File: config.mk
export PLATFORM = asap7
export DESIGN_NAME = voice_sequencer
export DESIGN_NICKNAME = d
export VERILOG_FILES = /design/src/rtl/voice_sequencer.sv
export SDC_FILE = /design/constraint.sdc
export NUM_CORES = 1
export LEC_CHECK = 0
export ABC_AREA = 1
export BUFFER_PORTS_ARGS = -buffer_cell BUFx2_ASAP7_75t_R
export CORE_ASPECT_RATIO = 1.1
export CORE_MARGIN = 0.5
export CORE_UTILIZATION = 35
export CORNER = TC
export CTS_BUF_LIST = BUFx8_ASAP7_75t_R
export DETAILED_ROUTE_END_ITERATION = 10
export PLACE_DENSITY = 0.52
export SLEW_MARGIN = 5
export SYNTH_ARGS = -nofsm -noshare
export SYNTH_HDL_FRONTEND = slang
export SYNTH_SLANG_ARGS = --single-unit
File: constraint.sdc
# times in ps, capacitances in fF
create_clock -name clk -period 560 [get_ports clk]
set_clock_uncertainty 10 [all_clocks]
set_input_delay 168 -clock clk [delete_from_list [all_inputs] [get_ports clk]]
set_output_delay 168 -clock clk [all_outputs]
set_load 0.5 [all_outputs]
File: src/rtl/voice_sequencer.sv
// Voice sequencer: sweeps NUM_VOICES oscillators on each 48 kHz tick and issues right/left wavetable strobes.
// Optional build macro: VOICE_SEQ_SKIP_IDLE_EN (gated-off voices take a single cycle instead of four).
module voice_sequencer #(
    parameter int NUM_VOICES = 8,
    parameter int PHASE_W    = 24
) (
    input  logic                          clk,
    input  logic                          rst,
    input  logic                          tick48k,
    input  logic                          cfg_we,
    input  logic [$clog2(NUM_VOICES)-1:0] cfg_voice,
    input  logic [1:0]                    cfg_sel,
    input  logic [PHASE_W-1:0]            cfg_data,
    output logic [9:0]                    wavetable_r,
    output logic                          wavetable_r_valid,
    output logic [9:0]                    wavetable_l,
    output logic                          wavetable_l_valid,
    output logic [17:0]                   volume,
    output logic                          busy,
    output logic [7:0]                    overrun_count
);

    localparam int VW = $clog2(NUM_VOICES);
    localparam logic [VW-1:0] LAST_V = VW'(NUM_VOICES - 1);

    typedef enum logic [2:0] {
        ST_IDLE  = 3'd0,
        ST_SLOT0 = 3'd1,
        ST_SLOT1 = 3'd2,
        ST_SLOT2 = 3'd3,
        ST_SLOT3 = 3'd4
    } state_t;

    logic [PHASE_W-1:0]    phase_q [NUM_VOICES];
    logic [PHASE_W-1:0]    inc_q   [NUM_VOICES];
    logic [17:0]           vol_q   [NUM_VOICES];
    logic [9:0]            off_q   [NUM_VOICES];
    logic [NUM_VOICES-1:0] gate_q;

    state_t               state_q, state_d;
    logic [VW-1:0]        v_q, v_d;

    // Per-voice working copy taken on SLOT0 entry so mid-slot writes only affect the next sweep
    logic                 snap_gate_q;
    logic [9:0]           snap_addr_q;
    logic [PHASE_W-1:0]   snap_inc_q;
    logic [9:0]           snap_off_q;

    logic [9:0]           wt_r_q, wt_l_q;
    logic                 r_valid_q, l_valid_q;
    logic [17:0]          volume_q;
    logic                 busy_q;
    logic [7:0]           ovr_q;

    logic                 abort_s;
    logic                 step_phase_s;
    logic                 note_on_s;

    assign note_on_s = cfg_we && (cfg_sel == 2'd2) && cfg_data[0] && !gate_q[cfg_voice];

    // Next-state and voice-index logic for the sweep FSM
    always_comb begin
        state_d      = state_q;
        v_d          = v_q;
        abort_s      = 1'b0;
        step_phase_s = 1'b0;
        if (tick48k && (state_q != ST_IDLE)) begin
            abort_s = 1'b1;
            state_d = ST_SLOT0;
            v_d     = '0;
        end else begin
            case (state_q)
                ST_IDLE: begin
                    if (tick48k) begin
                        state_d = ST_SLOT0;
                        v_d     = '0;
                    end else begin
                        state_d = ST_IDLE;
                    end
                end
                ST_SLOT0: begin
`ifdef VOICE_SEQ_SKIP_IDLE_EN
                    if (snap_gate_q) begin
                        state_d = ST_SLOT1;
                    end else if (v_q == LAST_V) begin
                        state_d = ST_IDLE;
                    end else begin
                        state_d = ST_SLOT0;
                        v_d     = v_q + VW'(1);
                    end
`else
                    state_d = ST_SLOT1;
`endif
                end
                ST_SLOT1: state_d = ST_SLOT2;
                ST_SLOT2: state_d = ST_SLOT3;
                ST_SLOT3: begin
                    step_phase_s = snap_gate_q;
                    if (v_q == LAST_V) begin
                        state_d = ST_IDLE;
                    end else begin
                        state_d = ST_SLOT0;
                        v_d     = v_q + VW'(1);
                    end
                end
                default: begin
                    state_d = ST_IDLE;
                    v_d     = '0;
                end
            endcase
        end
    end

    // Register file: config writes, phase advance, note-on clear (the clear is last so it wins)
    always_ff @(posedge clk) begin
        if (rst) begin
            for (int i = 0; i < NUM_VOICES; i++) begin
                phase_q[i] <= '0;
                inc_q[i]   <= '0;
                vol_q[i]   <= '0;
                off_q[i]   <= '0;
            end
            gate_q <= '0;
        end else begin
            if (step_phase_s) begin
                phase_q[v_q] <= phase_q[v_q] + snap_inc_q;
            end
            if (cfg_we) begin
                case (cfg_sel)
                    2'd0: inc_q[cfg_voice] <= cfg_data;
                    2'd1: vol_q[cfg_voice] <= cfg_data[17:0];
                    2'd2: begin
                        gate_q[cfg_voice] <= cfg_data[0];
                        if (note_on_s) begin
                            phase_q[cfg_voice] <= '0;
                        end
                    end
                    2'd3: off_q[cfg_voice] <= cfg_data[9:0];
                    default: ;
                endcase
            end
        end
    end

    // FSM state, snapshots and registered outputs; strobes are decided from the state being entered
    always_ff @(posedge clk) begin
        if (rst) begin
            state_q     <= ST_IDLE;
            v_q         <= '0;
            snap_gate_q <= 1'b0;
            snap_addr_q <= '0;
            snap_inc_q  <= '0;
            snap_off_q  <= '0;
            wt_r_q      <= '0;
            wt_l_q      <= '0;
            r_valid_q   <= 1'b0;
            l_valid_q   <= 1'b0;
            volume_q    <= '0;
            busy_q      <= 1'b0;
            ovr_q       <= '0;
        end else begin
            state_q   <= state_d;
            v_q       <= v_d;
            busy_q    <= (state_d != ST_IDLE);
            r_valid_q <= 1'b0;
            l_valid_q <= 1'b0;
            if (abort_s && (ovr_q != 8'hFF)) begin
                ovr_q <= ovr_q + 8'd1;
            end
            if (state_d == ST_SLOT0) begin
                snap_gate_q <= gate_q[v_d];
                snap_addr_q <= phase_q[v_d][PHASE_W-1 -: 10];
                snap_inc_q  <= inc_q[v_d];
                snap_off_q  <= off_q[v_d];
                if (gate_q[v_d]) begin
                    r_valid_q <= 1'b1;
                    wt_r_q    <= phase_q[v_d][PHASE_W-1 -: 10];
                end
`ifdef VOICE_SEQ_SKIP_IDLE_EN
                if (gate_q[v_d]) begin
                    volume_q <= vol_q[v_d];
                end
`else
                volume_q <= vol_q[v_d];
`endif
            end
            if ((state_d == ST_SLOT2) && snap_gate_q) begin
                l_valid_q <= 1'b1;
                wt_l_q    <= snap_addr_q + snap_off_q;
            end
        end
    end

    assign wavetable_r       = wt_r_q;
    assign wavetable_r_valid = r_valid_q;
    assign wavetable_l       = wt_l_q;
    assign wavetable_l_valid = l_valid_q;
    assign volume            = volume_q;
    assign busy              = busy_q;
    assign overrun_count     = ovr_q;

endmodule

# Word level (Yosys, flattened, before mapping)
# Memory sizes are Yosys's and may differ from the RTL's. A register that Yosys moved wholly into a read port is not among the register bits.
# Cells that the tools add are included.
# word_totals
out_inout_bits,49
ramBits,608
wordCells,113
memories,4
regBits,56
# mem_list
name,depth,width,rd,rd_clocked_by_memory_dff,write_ports,line,rtl
inc_q,8,24,1,1,8,35,logic [PHASE_W-1:0] inc_q [NUM_VOICES];
phase_q,8,24,2,1,8,34,logic [PHASE_W-1:0] phase_q [NUM_VOICES];
vol_q,8,18,1,1,8,36,logic [17:0] vol_q [NUM_VOICES];
off_q,8,10,1,1,8,37,logic [9:0] off_q [NUM_VOICES];
# op_classes
eq_ne,11
bitwise,1
muxes,58
n_reduce_logical,21
magnitude_cmp,3
addsub,4
# ops
cell,count
$mux 24,3
$reduce_or 24->1,3
$mux 1,37
$mux 3,10
$add 24x24->24,1
$mux 18,1
$reduce_or 18->1,1
$pmux 3 s5,1
$add 10x10->10,1
$mux 10,1
$reduce_or 10->1,1
$eq 3x2->1 const B,3
$pmux 3 s3,1
$add 8x1->8 const B,1
$bwmux 8,1
$lt 3x4->1 const B,2
$ne 8x8->1 const B,1
$logic_and 1x1->1,7
$bmux 1 s3,2
$eq 3x1->1 const B,2
$eq 3x3->1 const B,2
$reduce_bool 3->1,2
$eq 2x2->1 const B,2
$reduce_and 2->1,2
other kinds (10),10

# Logic depth before layout (Yosys ltp)
# Gate-level depths: netlist of run 1.
# logic_depth
word_depth,11
mapped_depth,19

# Worst setup path before layout of run 1
# No wires, ideal clock.
# synth_path
kind,input-to-reg
start,input tick48k
end,register snap_addr_q[9] (read register of phase_q)
slack_ps,66.9
stages,13
t_arrival_ps,463.0
required_time_ps,529.9
path_buffers,3
cell_sequence,INVx1 > NAND2x1 > AO21x1 > NAND2x1 > NAND2x2 > INVx1 > BUFx2 > BUFx2 > BUFx2 > AO21x1 > AO21x1 > NAND2x1 > OA211x2
# synth_between
elab_chain_cells,4
elab_cells_between_ends,9
# synth_rtl
element,line,rtl
"start, declared",9,"input logic tick48k,"
$mux 3 or $mux 1 (tied branches),74,if (tick48k) begin
$pmux 3 s3 or $pmux 3 s5 (tied branches),72,case (state_q)
$mux 3,67,if (tick48k && (state_q != ST_IDLE)) begin
$mem_v2 8x24 or $eq 3x1->1 (tied branches),--,
"end, declared",45,logic [9:0] snap_addr_q;
# Several ways; a longest one is shown, not always the timed one.
# A chain may end at the register's enable or synchronous reset.

# Final worst setup path of run 1
# layout_path
start,register v_q[1]
end,register snap_inc_q[7] (read register of inc_q)
# layout_between
elab_chain_cells,5
elab_cells_between_ends,10
# layout_rtl
element,line,rtl
"start, declared",41,"logic [VW-1:0] v_q, v_d;"
"start signal, assigned",163,v_q <= v_d;
$eq 3x3->1,99,if (v_q == LAST_V) begin
$mux 1,99,
$pmux 3 s5,72,
$mux 3,67,
$eq 3x1->1,170,if (state_d == ST_SLOT0) begin
"end, declared",46,logic [PHASE_W-1:0] snap_inc_q;
# Several ways; a longest one is shown, not always the timed one.

==> flow_summary.yaml, run 1 <==
hold_path:
  min_path_type: "flop to flop"
floorplanning:
  boundaryPins: 82
  num_rows: 155
  core_sq_um: 1600
  die_w_microns: 39.2
  die_h_microns: 43.0
  die_area_sq_um: 1680
  start_util: 0.352
power_and_ir_drop:
  power_density_nw_per_um2: 5160
  power.leakage_nw: 558
  worst_ir_drop_vdd_mv: 2.54
routing:
  ant_nets: 0
  drt_iter0_markers: 1095
  route.detailed.drc: 0
  dr.pass1.iters: 4
  wirelength_microns: 16500
  dr_total_vias: 42700
  vias_per_cell: 8.55
  routedWlPerCell_microns: 3.30
worst_setup_path:
  regToRegEndpoint: "snap_inc_q[7]$_SDFFE_PP0P_"
  cp_num_cells: 11
  slowest_delay_ps: 88
  r2r_slack_ps: 17
  worstPathRequired_ps: 629
  critPathTopFamily: "buffers and inverters"
  critPathSlowestCell: "DFFHQNx3"
  critPathKind: "flop to flop"
  cp-start-kind: "flop"
  crit_chain: "BUFx3, BUFx3, OA21x2, OAI21x1, INVx1, OAI21x1, INVx4, BUFx10, BUFx6f, AO32x1, AOI21x1"
  critPathLaunch: "v_q[1]$_SDFF_PP0_"
  r2r_cells: 11
  crit_fanout: 59
  worst_ep_arrival_time_ps: 612
  critPathBufInv: 6
  worstSetupEndpointType: "flop"
  r2r_start: "v_q[1]$_SDFF_PP0_"
  cp-endpoint: "snap_inc_q[7]$_SDFFE_PP0P_"
yosys:
  syn-num-nets: 4632
  seq_area_frac_synth: 0.372
  synth.avg_cell_area_sq_um: 0.122
  synthTopCellsByArea: "DFFHQNx1 37%, AO32x1 9.9%, AOI21x1 9.4%"
  syn_area_sq_um: 561
  yosysWarnings: 1
  ys_seq_elements: 716
  yosysTopAreaCell: "DFFHQNx1"
  synthFlopType: "DFFHQNx1"
  synth.most_common_cell: "INVx1"
  synthTopCellsByCount: "782 x INVx1, 716 x DFFHQNx1, 476 x AO32x1"
  synth_top_area_share: 0.372
  async_flop_share: 0
  netlist_instances: 4593
  synth.distinct_cells: 40
clock_network:
  post_cts_resized: 0
  htree_levels: 3
  cts_tree: "done"
  root_buffer: "BUFx8"
  clock_latency_ps: 101
  cts_buffer_depth: 3
  numCtsBuffers: 91
  cts_hold_buffers: 0
  clk_pin_slew_ps: 16
  cts_setup_buffers: 0
  cts.sinks: 716
finish:
  fin_cells: 4992
  area_delta_synth_final_pct: 5.20
  diodes: 0
  drive_above_1_share: 0.128
  fillers: 7889
  final_nets: 4575
timing:
  setup_slack_ps: 17.0
  rsz0062_at_grt: "false"
  setup_viol: 0
  tightest_slew_ps: 237
  hold_viol_final: 0
  fmax_ghz: 1.84
  fin_setup_tns_ps: 0
  whs_ps: 42.5
  period_share: 0.970
  min_period_ps: 543
  slew_headroom: 0.260
  drv_slew: 0
placed_design:
  post-place-ws_ps: 26.9
  dp_hpwl_microns: 10300
  place_congestion: 0.589
  placed_cells: 4831
  port_buffers: 81
grt:
  grt_pass1_wl_microns: 23500
  grt.total_usage: 0.115
  grt_overflow: 0
  grt_max_degree: 139
  grt_pass1_vias: 37300
status:
  status: "complete, no violations"
run:
  cap_violations: 0
## worst register-to-register path, stage delays in order (launching register included)
cell and delay, ps:
DFFHQNx3 88, BUFx3 40, BUFx3 41, OA21x2 37, OAI21x1 13, INVx1 13, OAI21x1 33, INVx4 15
BUFx10 35, BUFx6f 112, AO32x1 68, AOI21x1 14
## final cells by class
class | count | area [sq um] | share of cell area
clock buffers | 116 | 20.3 | 0.0344
clock inverters | 45 | 3.70 | 0.00627
inverters | 791 | 35.0 | 0.0592
multi-input cells | 2689 | 286 | 0.484
flip-flops and latches | 716 | 209 | 0.354
well taps | 388 | 11.3 | 0.0192
repair buffers | 247 | 25.7 | 0.0436
## routing by layer
layer	global-route usage	wire length [microns]
M2	0.265	6340
M3	0.240	8210
M4	0.0339	1590
M5	0.0158	319
M6	0	6
M7	0	2
## logic make-up after synthesis
logic type,count (synthesis),synth area share
AOI/OAI and AO/OA,1702,0.344
buffers and inverters,1188,0.119
and+or+nand+nor,961,0.157
DFF,716,0.372
xor gates and xnor gates,18,0.00514
adders and majority gates,8,0.00265
## stage by stage
stage / cell area [sq um] / power, mW / util
after CTS: 591 / 3.06 / 0.370
final: 591 / 3.05 / 0.370
after global placement: 567 / 1.78 / 0.355
after floorplan: 561 / 1.72 / -
after global routing: 591 / 3.12 / 0.370
after detailed placement: 567 / 1.78 / 0.355
## how the worst min path moves through the flow
stage / startpoint / to / slack (ps) / cells after the start
after global placement: wavetable_l[4]$_SDFFE_PP0P_ / wavetable_l[4]$_SDFFE_PP0P_ / 43 / 1
final: wavetable_l[4]$_SDFFE_PP0P_ / wavetable_l[4]$_SDFFE_PP0P_ / 43 / 1
after detailed placement: wavetable_l[4]$_SDFFE_PP0P_ / wavetable_l[4]$_SDFFE_PP0P_ / 43 / 1
after global routing: wavetable_l[5]$_SDFFE_PP0P_ / wavetable_l[5]$_SDFFE_PP0P_ / 45 / 1
after floorplan: wavetable_l[1]$_SDFFE_PP0P_ / wavetable_l[1]$_SDFFE_PP0P_ / 41 / 1
after CTS: wavetable_l[4]$_SDFFE_PP0P_ / wavetable_l[4]$_SDFFE_PP0P_ / 43 / 1
## cell usage in the layout, fill, tap and decap left out, types with 11 or more instances in the layout
| master | instances |
|---|---|
| NAND2x1 | 396 |
| AND2x2 | 91 |
| NAND3x1 | 28 |
| AO21x1 | 312 |
| INVx1 | 805 |
| AO221x1 | 116 |
| BUFx2 | 80 |
| NOR2x2 | 11 |
| AND3x1 | 30 |
| AOI21x1 | 450 |
| BUFx3 | 94 |
| DFFHQNx1 | 713 |
| BUFx6f | 58 |
| NOR2x1 | 315 |
| OR3x1 | 60 |
| AO22x1 | 14 |
| OAI21x1 | 252 |
| OA211x2 | 15 |
| BUFx10 | 13 |
| XOR2x2 | 14 |
| AO32x1 | 476 |
| NOR3x1 | 16 |
| INVx2 | 15 |
| AOI22x1 | 11 |
| BUFx8 | 116 |
| OA21x2 | 49 |
## power breakdown
part	leakage, nW	switching (mW)	internal (mW)
Sequential	157	0.0142	1.54
Combinational	371	0.128	0.0496
Clock	30.1	0.599	0.720
Total	558	0.742	2.31
## registers in the layout, indices dropped and copies added (netlist names), 18 cells and up
| signal | cells |
|---|---|
| phase_q | 192 |
| volume | 18 |
| inc_q | 192 |
| off_q | 80 |
| vol_q | 144 |
| snap_inc_q | 24 |
No activity file was read; power rests on OpenSTA's default activity.
==> run 2: changes to the inputs <==
==> constraint.sdc (replaced) <==
# times in ps, capacitances in fF
create_clock -name clk -period 614 [get_ports clk]
set_clock_uncertainty 10 [all_clocks]
set_input_delay 184.2 -clock clk [delete_from_list [all_inputs] [get_ports clk]]
set_output_delay 184.2 -clock clk [all_outputs]
set_load 0.5 [all_outputs]
==> run 2 against run 1 <==
  * First-iteration DRC count is 1.1% lower
  * Cell area is 0.72% lower
  * Sequential share of layout area is 0.26 points higher
  * Hold slack better by 1.0 ps
  * Final cell count is 0.48% lower
  * Sequential power is 8% lower
==> flow_summary.yaml, run 2 (synthesized netlist as in run 1, its figures left out) <==
grt:
  grt.total_usage: 0.114
  grt_pass1_vias: 37500
  grt_max_degree: 126
  grt_overflow: 0
  grt_pass1_wl_microns: 23500
floorplanning:
  die_h_microns: 43.0
  core_sq_um: 1600
  boundaryPins: 82
  die_w_microns: 39.2
  start_util: 0.352
  die_area_sq_um: 1680
  num_rows: 155
finish:
  layout_commonest_cell: "INVx1"
  drive_above_1_share: 0.122
  layout_common_cells: "814 x INVx1, 713 x DFFHQNx1, 476 x AO32x1"
  diodes: 0
  fillers: 7894
  reg_top3: "inc_q (192), phase_q (192), vol_q (144)"
  area_delta_synth_final_pct: 4.44
  regArea_sq_um: 209
  final_nets: 4548
  multiInputGateArea_sq_um: 286
  fin_cells: 4968
clock_network:
  clk_pin_slew_ps: 15
  htree_levels: 3
  root_buffer: "BUFx8"
  clock_latency_ps: 101
  numCtsBuffers: 91
  cts_hold_buffers: 0
  cts_setup_buffers: 0
  post_cts_resized: 0
  cts_buffer_depth: 3
  cts.sinks: 716
  cts_tree: "done"
hold_path:
  hp-start: "wavetable_l[1]$_SDFFE_PP0P_"
  holdPathStages: 1
  min_path_type: "flop to flop"
power_and_ir_drop:
  power.leakage_nw: 549
  power_density_nw_per_um2: 4710
  worst_ir_drop_vdd_mv: 2.17
timing:
  fin_setup_tns_ps: 0
  whs_ps: 43.6
  period_share: 0.912
  hold_viol_final: 0
  rsz0062_at_grt: "false"
  setup_viol: 0
  fmax_ghz: 1.79
  slew_headroom: 0.0749
  min_period_ps: 560
  tightest_slew_ps: 296
  drv_slew: 0
worst_setup_path:
  worstSetupEndpointType: "flop"
  cp-start-kind: "flop"
  critPathLaunch: "v_q[1]$_SDFF_PP0_"
  r2r_start: "v_q[1]$_SDFF_PP0_"
  crit_fanout: 20
  r2r_cells: 13
  worst_ep_arrival_time_ps: 633
  critPathKind: "flop to flop"
  worstPathRequired_ps: 687
routing:
  routedWlPerCell_microns: 3.29
  drt_iter0_markers: 1083
  dr_total_vias: 42500
  dr.pass1.iters: 4
  wirelength_microns: 16400
  vias_per_cell: 8.55
  route.detailed.drc: 0
  ant_nets: 0
status:
  status: "complete, no violations"
placed_design:
  dp_hpwl_microns: 10100
  place_congestion: 0.588
  port_buffers: 81
  placed_cells: 4804
run:
  cap_violations: 0
[run 2: cell count changes in the layout (fill, tap and decap cells not counted)]
cell / before / now
BUFx10: 13 / 5
BUFx24: 1 / 3
BUFx3: 94 / 89
BUFx6f: 58 / 42
BUFx8: 116 / 113
CKINVDCx10: 1 / 2
CKINVDCx5p33: 1 / 0
CKINVDCx6p67: 2 / 1
CKINVDCx8: 1 / 0
INVx1: 805 / 814
INVx2: 15 / 13
INVx3: 6 / 5
INVx6: 1 / 3
[run 2: power breakdown]
part           internal, mW  switching, mW  total, mW
Clock                 0.641          0.541       1.18
Combinational        0.0439          0.118      0.162
Sequential             1.40         0.0129       1.42
[run 2: per-layer routing]
| layer | routed length [microns] | up-vias | GRT usage | part of all wire |
|---|---|---|---|---|
| M2 | 6390 | 24200 | 0.271 | 0.39 |
| M1 | - | 15600 | - | - |
| M6 | 33 | 4 | 0.00208 | 0.0020 |
| M7 | 9 | - | 0.000556 | 0.00055 |
| M3 | 8020 | 2350 | 0.236 | 0.49 |
| M5 | 336 | 6 | 0.0167 | 0.021 |
| M4 | 1570 | 293 | 0.0306 | 0.096 |
[run 2: final cells by class]
cell class | count | area share
multi-input combinational | 2689 | 0.487
sequential | 716 | 0.356
inverter | 791 | 0.0597
timing repair buffer | 220 | 0.0379
clock buffer | 113 | 0.0337
tap | 388 | 0.0193
clock inverter | 51 | 0.00597
[run 2: worst paths after layout]
path,end,slack [ps]
worst max-delay path,phase_q[0][16]$_SDFFE_PP0P_,54
worst min-delay path,wavetable_l[1]$_SDFFE_PP0P_,44
worst max register to register,phase_q[0][16]$_SDFFE_PP0P_,54
worst min register to register,wavetable_l[1]$_SDFFE_PP0P_,44
[run 2: metrics by stage]
step                utilization  power [mW]  setup slack (ps)  area, sq um
detailed placement        0.353        1.62              15.7          563
floorplan                     -        1.57               105          561
global route              0.367        2.83              37.1          586
global placement          0.353        1.62              16.1          563
CTS                       0.367        2.77              64.2          586
finish                    0.367        2.76              53.9          586
[run 2: worst max-delay path: stages, from the launching register on]
cell	delay, ps
DFFHQNx3	92
INVx3	52
AOI21x1	25
OAI21x1	13
AOI21x1	18
OAI21x1	29
FAx1	45
NAND3x1	36
OAI21x1	26
NAND3x1	40
AOI21x1	27
NOR3x1	61
OAI21x1	21
AOI21x1	16
==> run 3: changes to the inputs <==
--- a/config.mk
+++ b/config.mk
@@ -9,11 +9,13 @@
 export BUFFER_PORTS_ARGS = -buffer_cell BUFx2_ASAP7_75t_R
 export CORE_ASPECT_RATIO = 1.1
 export CORE_MARGIN = 0.5
-export CORE_UTILIZATION = 35
+export CORE_UTILIZATION = 40
 export CORNER = TC
 export CTS_BUF_LIST = BUFx8_ASAP7_75t_R
 export DETAILED_ROUTE_END_ITERATION = 10
-export PLACE_DENSITY = 0.52
+export GPL_TIMING_DRIVEN = 1
+export MAX_ROUTING_LAYER = M5
+export PLACE_DENSITY = 0.57
 export SLEW_MARGIN = 5
 export SYNTH_ARGS = -nofsm -noshare
 export SYNTH_HDL_FRONTEND = slang
==> run 3 against run 2 <==
  * Cell area shrank 0.37%
  * Maximum frequency shrank 1.1%
  * First-iteration DRC count shrank 1.3%
  * Clock power is essentially flat
  * Via count shrank 0.94%
  * Final cell count shrank 0.79%
  * Critical path depth grew 3
  * Wire length shrank 3.9%
  * Non-clock buffer count shrank 9
  * Sequential share of layout area grew 0.13 points
  * Global-route usage grew 4.8 points
  * Sequential power is essentially flat
  * Largest cell class unchanged
  * Largest power group unchanged
==> flow_summary.yaml, run 3 (synthesized netlist as in run 1, its figures left out) <==
grt:
  grt_pass1_vias: 36500
  grt_pass1_wl_microns: 22700
  grt_overflow: 0
  grt.total_usage: 0.162
  grt_max_degree: 126
timing:
  fmax_ghz: 1.77
  fin_setup_tns_ps: 0
  hold_viol_final: 0
  slew_headroom: 0.184
  drv_slew: 0
  period_share: 0.922
  setup_viol: 0
  rsz0062_at_grt: "false"
  tightest_slew_ps: 261
  setup_slack_ps: 47.6
  min_period_ps: 566
routing:
  vias_per_cell: 8.53
  routedWlPerCell_microns: 3.19
  dr_total_vias: 42100
  dr.pass1.iters: 5
  ant_nets: 0
  wirelength_microns: 15700
  drt_iter0_markers: 1069
  route.detailed.drc: 0
worst_setup_path:
  worstPathRequired_ps: 685
  crit_fanout: 35
  regToRegEndpoint: "phase_q[6][20]$_SDFFE_PP0P_"
  worst_ep_arrival_time_ps: 637
  worstSetupEndpointType: "flop"
  r2r_start: "v_q[0]$_SDFF_PP0_"
  r2r_slack_ps: 48
  critPathSlowestCell: "DFFHQNx3"
  slowest_delay_ps: 95
  cp_num_cells: 16
  critPathTopFamily: "simple AND/OR/NAND/NOR gates"
  crit_chain: "INVx6, BUFx10, NOR2x1, OAI21x1, INVx1, OAI21x1, AOI21x1, NOR2x1, NAND2x1, NOR2x1, NAND3x1, NAND2x2, NAND2x1, AOI21x1, OAI21x1, AOI21x1"
  cp-start-kind: "flop"
  critPathBufInv: 3
  r2r_cells: 16
  critPathKind: "flop to flop"
finish:
  multiInputGateArea_sq_um: 286
  regArea_sq_um: 209
  fillers: 7118
  layout_commonest_cell: "INVx1"
  area_delta_synth_final_pct: 4.06
  layout_common_cells: "807 x INVx1, 713 x DFFHQNx1, 476 x AO32x1"
  diodes: 0
  reg_top3: "inc_q (192), phase_q (192), vol_q (144)"
  fin_cells: 4929
  drive_above_1_share: 0.121
  final_nets: 4538
placed_design:
  dp_hpwl_microns: 9600
  placed_cells: 4770
  post-place-ws_ps: 56.2
  place_congestion: 0.641
  port_buffers: 81
power_and_ir_drop:
  power.leakage_nw: 545
  p_total_mw: 2.76
  power_density_nw_per_um2: 4730
  worst_ir_drop_vdd_mv: 1.58
floorplanning:
  die_w_microns: 36.7
  die_h_microns: 40.3
  num_rows: 145
  die_area_sq_um: 1480
  core_sq_um: 1400
  start_util: 0.402
  boundaryPins: 82
run:
  cap_violations: 0
hold_path:
  hp-start: "wavetable_l[5]$_SDFFE_PP0P_"
  holdPathStages: 1
  hold-path-endpoint: "wavetable_l[5]$_SDFFE_PP0P_"
  min_path_type: "flop to flop"
clock_network:
  root_buffer: "BUFx8"
  htree_levels: 3
  cts_tree: "done"
  cts_hold_buffers: 0
  numCtsBuffers: 90
  clock_latency_ps: 100
  cts_setup_buffers: 0
  post_cts_resized: 0
  clk_pin_slew_ps: 16
  cts.sinks: 716
  cts_buffer_depth: 3
status:
  status: "complete, no violations"
-- run 3: worst register-to-register path, delay by kind of cell (launching register included) --
kind / cells / stage delay [ps]
AO/OA/AOI/OAI: 6 / 152
AND/OR/NAND/NOR: 7 / 204
flip-flops: 1 / 95
buffers and inverters: 3 / 87
-- run 3: layer usage --
metal	up-vias	global-route usage	wire length, microns
M7	-	-	0
M6	0	-	0
M5	0	0.0142	244
M4	244	0.0287	1510
M3	2378	0.267	7960
M2	23900	0.294	6010
M1	15500	-	-
-- run 3: metrics by stage --
step / util / area [sq um] / hold slack [ps]
finish: 0.419 / 584 / 43.0
floorplan: - / 561 / 41.4
global placement: 0.402 / 561 / 43.0
detailed placement: 0.402 / 561 / 43.5
global route: 0.419 / 584 / 45.1
CTS: 0.419 / 584 / 43.6
-- run 3: layout make-up --
type / count / share of cell area
multi-input combinational: 2689 / 0.489
clock buffer: 117 / 0.0350
sequential: 716 / 0.358
timing repair buffer: 211 / 0.0352
clock inverter: 42 / 0.00512
inverter: 791 / 0.0599
tap: 363 / 0.0181
-- run 3: worst max-delay path by stage --
| stage | slack [ps] | startpoint | to |
|---|---|---|---|
| after CTS | 67 | v_q[0]$_SDFF_PP0_ | phase_q[0][12]$_SDFFE_PP0P_ |
| final | 48 | v_q[0]$_SDFF_PP0_ | phase_q[6][20]$_SDFFE_PP0P_ |
| after global routing | 31 | v_q[0]$_SDFF_PP0_ | phase_q[4][20]$_SDFFE_PP0P_ |
| after floorplan | 105 | tick48k | snap_addr_q[9]$_SDFFE_PP0P_ |
| after global placement | 57 | tick48k | wavetable_r[0]$_SDFFE_PP0P_ |
| after detailed placement | 56 | tick48k | wavetable_r[0]$_SDFFE_PP0P_ |
-- run 3: power by group --
part | switching, mW | internal (mW) | total, mW
sequential | 0.0126 | 1.40 | 1.42
combinational | 0.115 | 0.0428 | 0.158
clock | 0.530 | 0.659 | 1.19
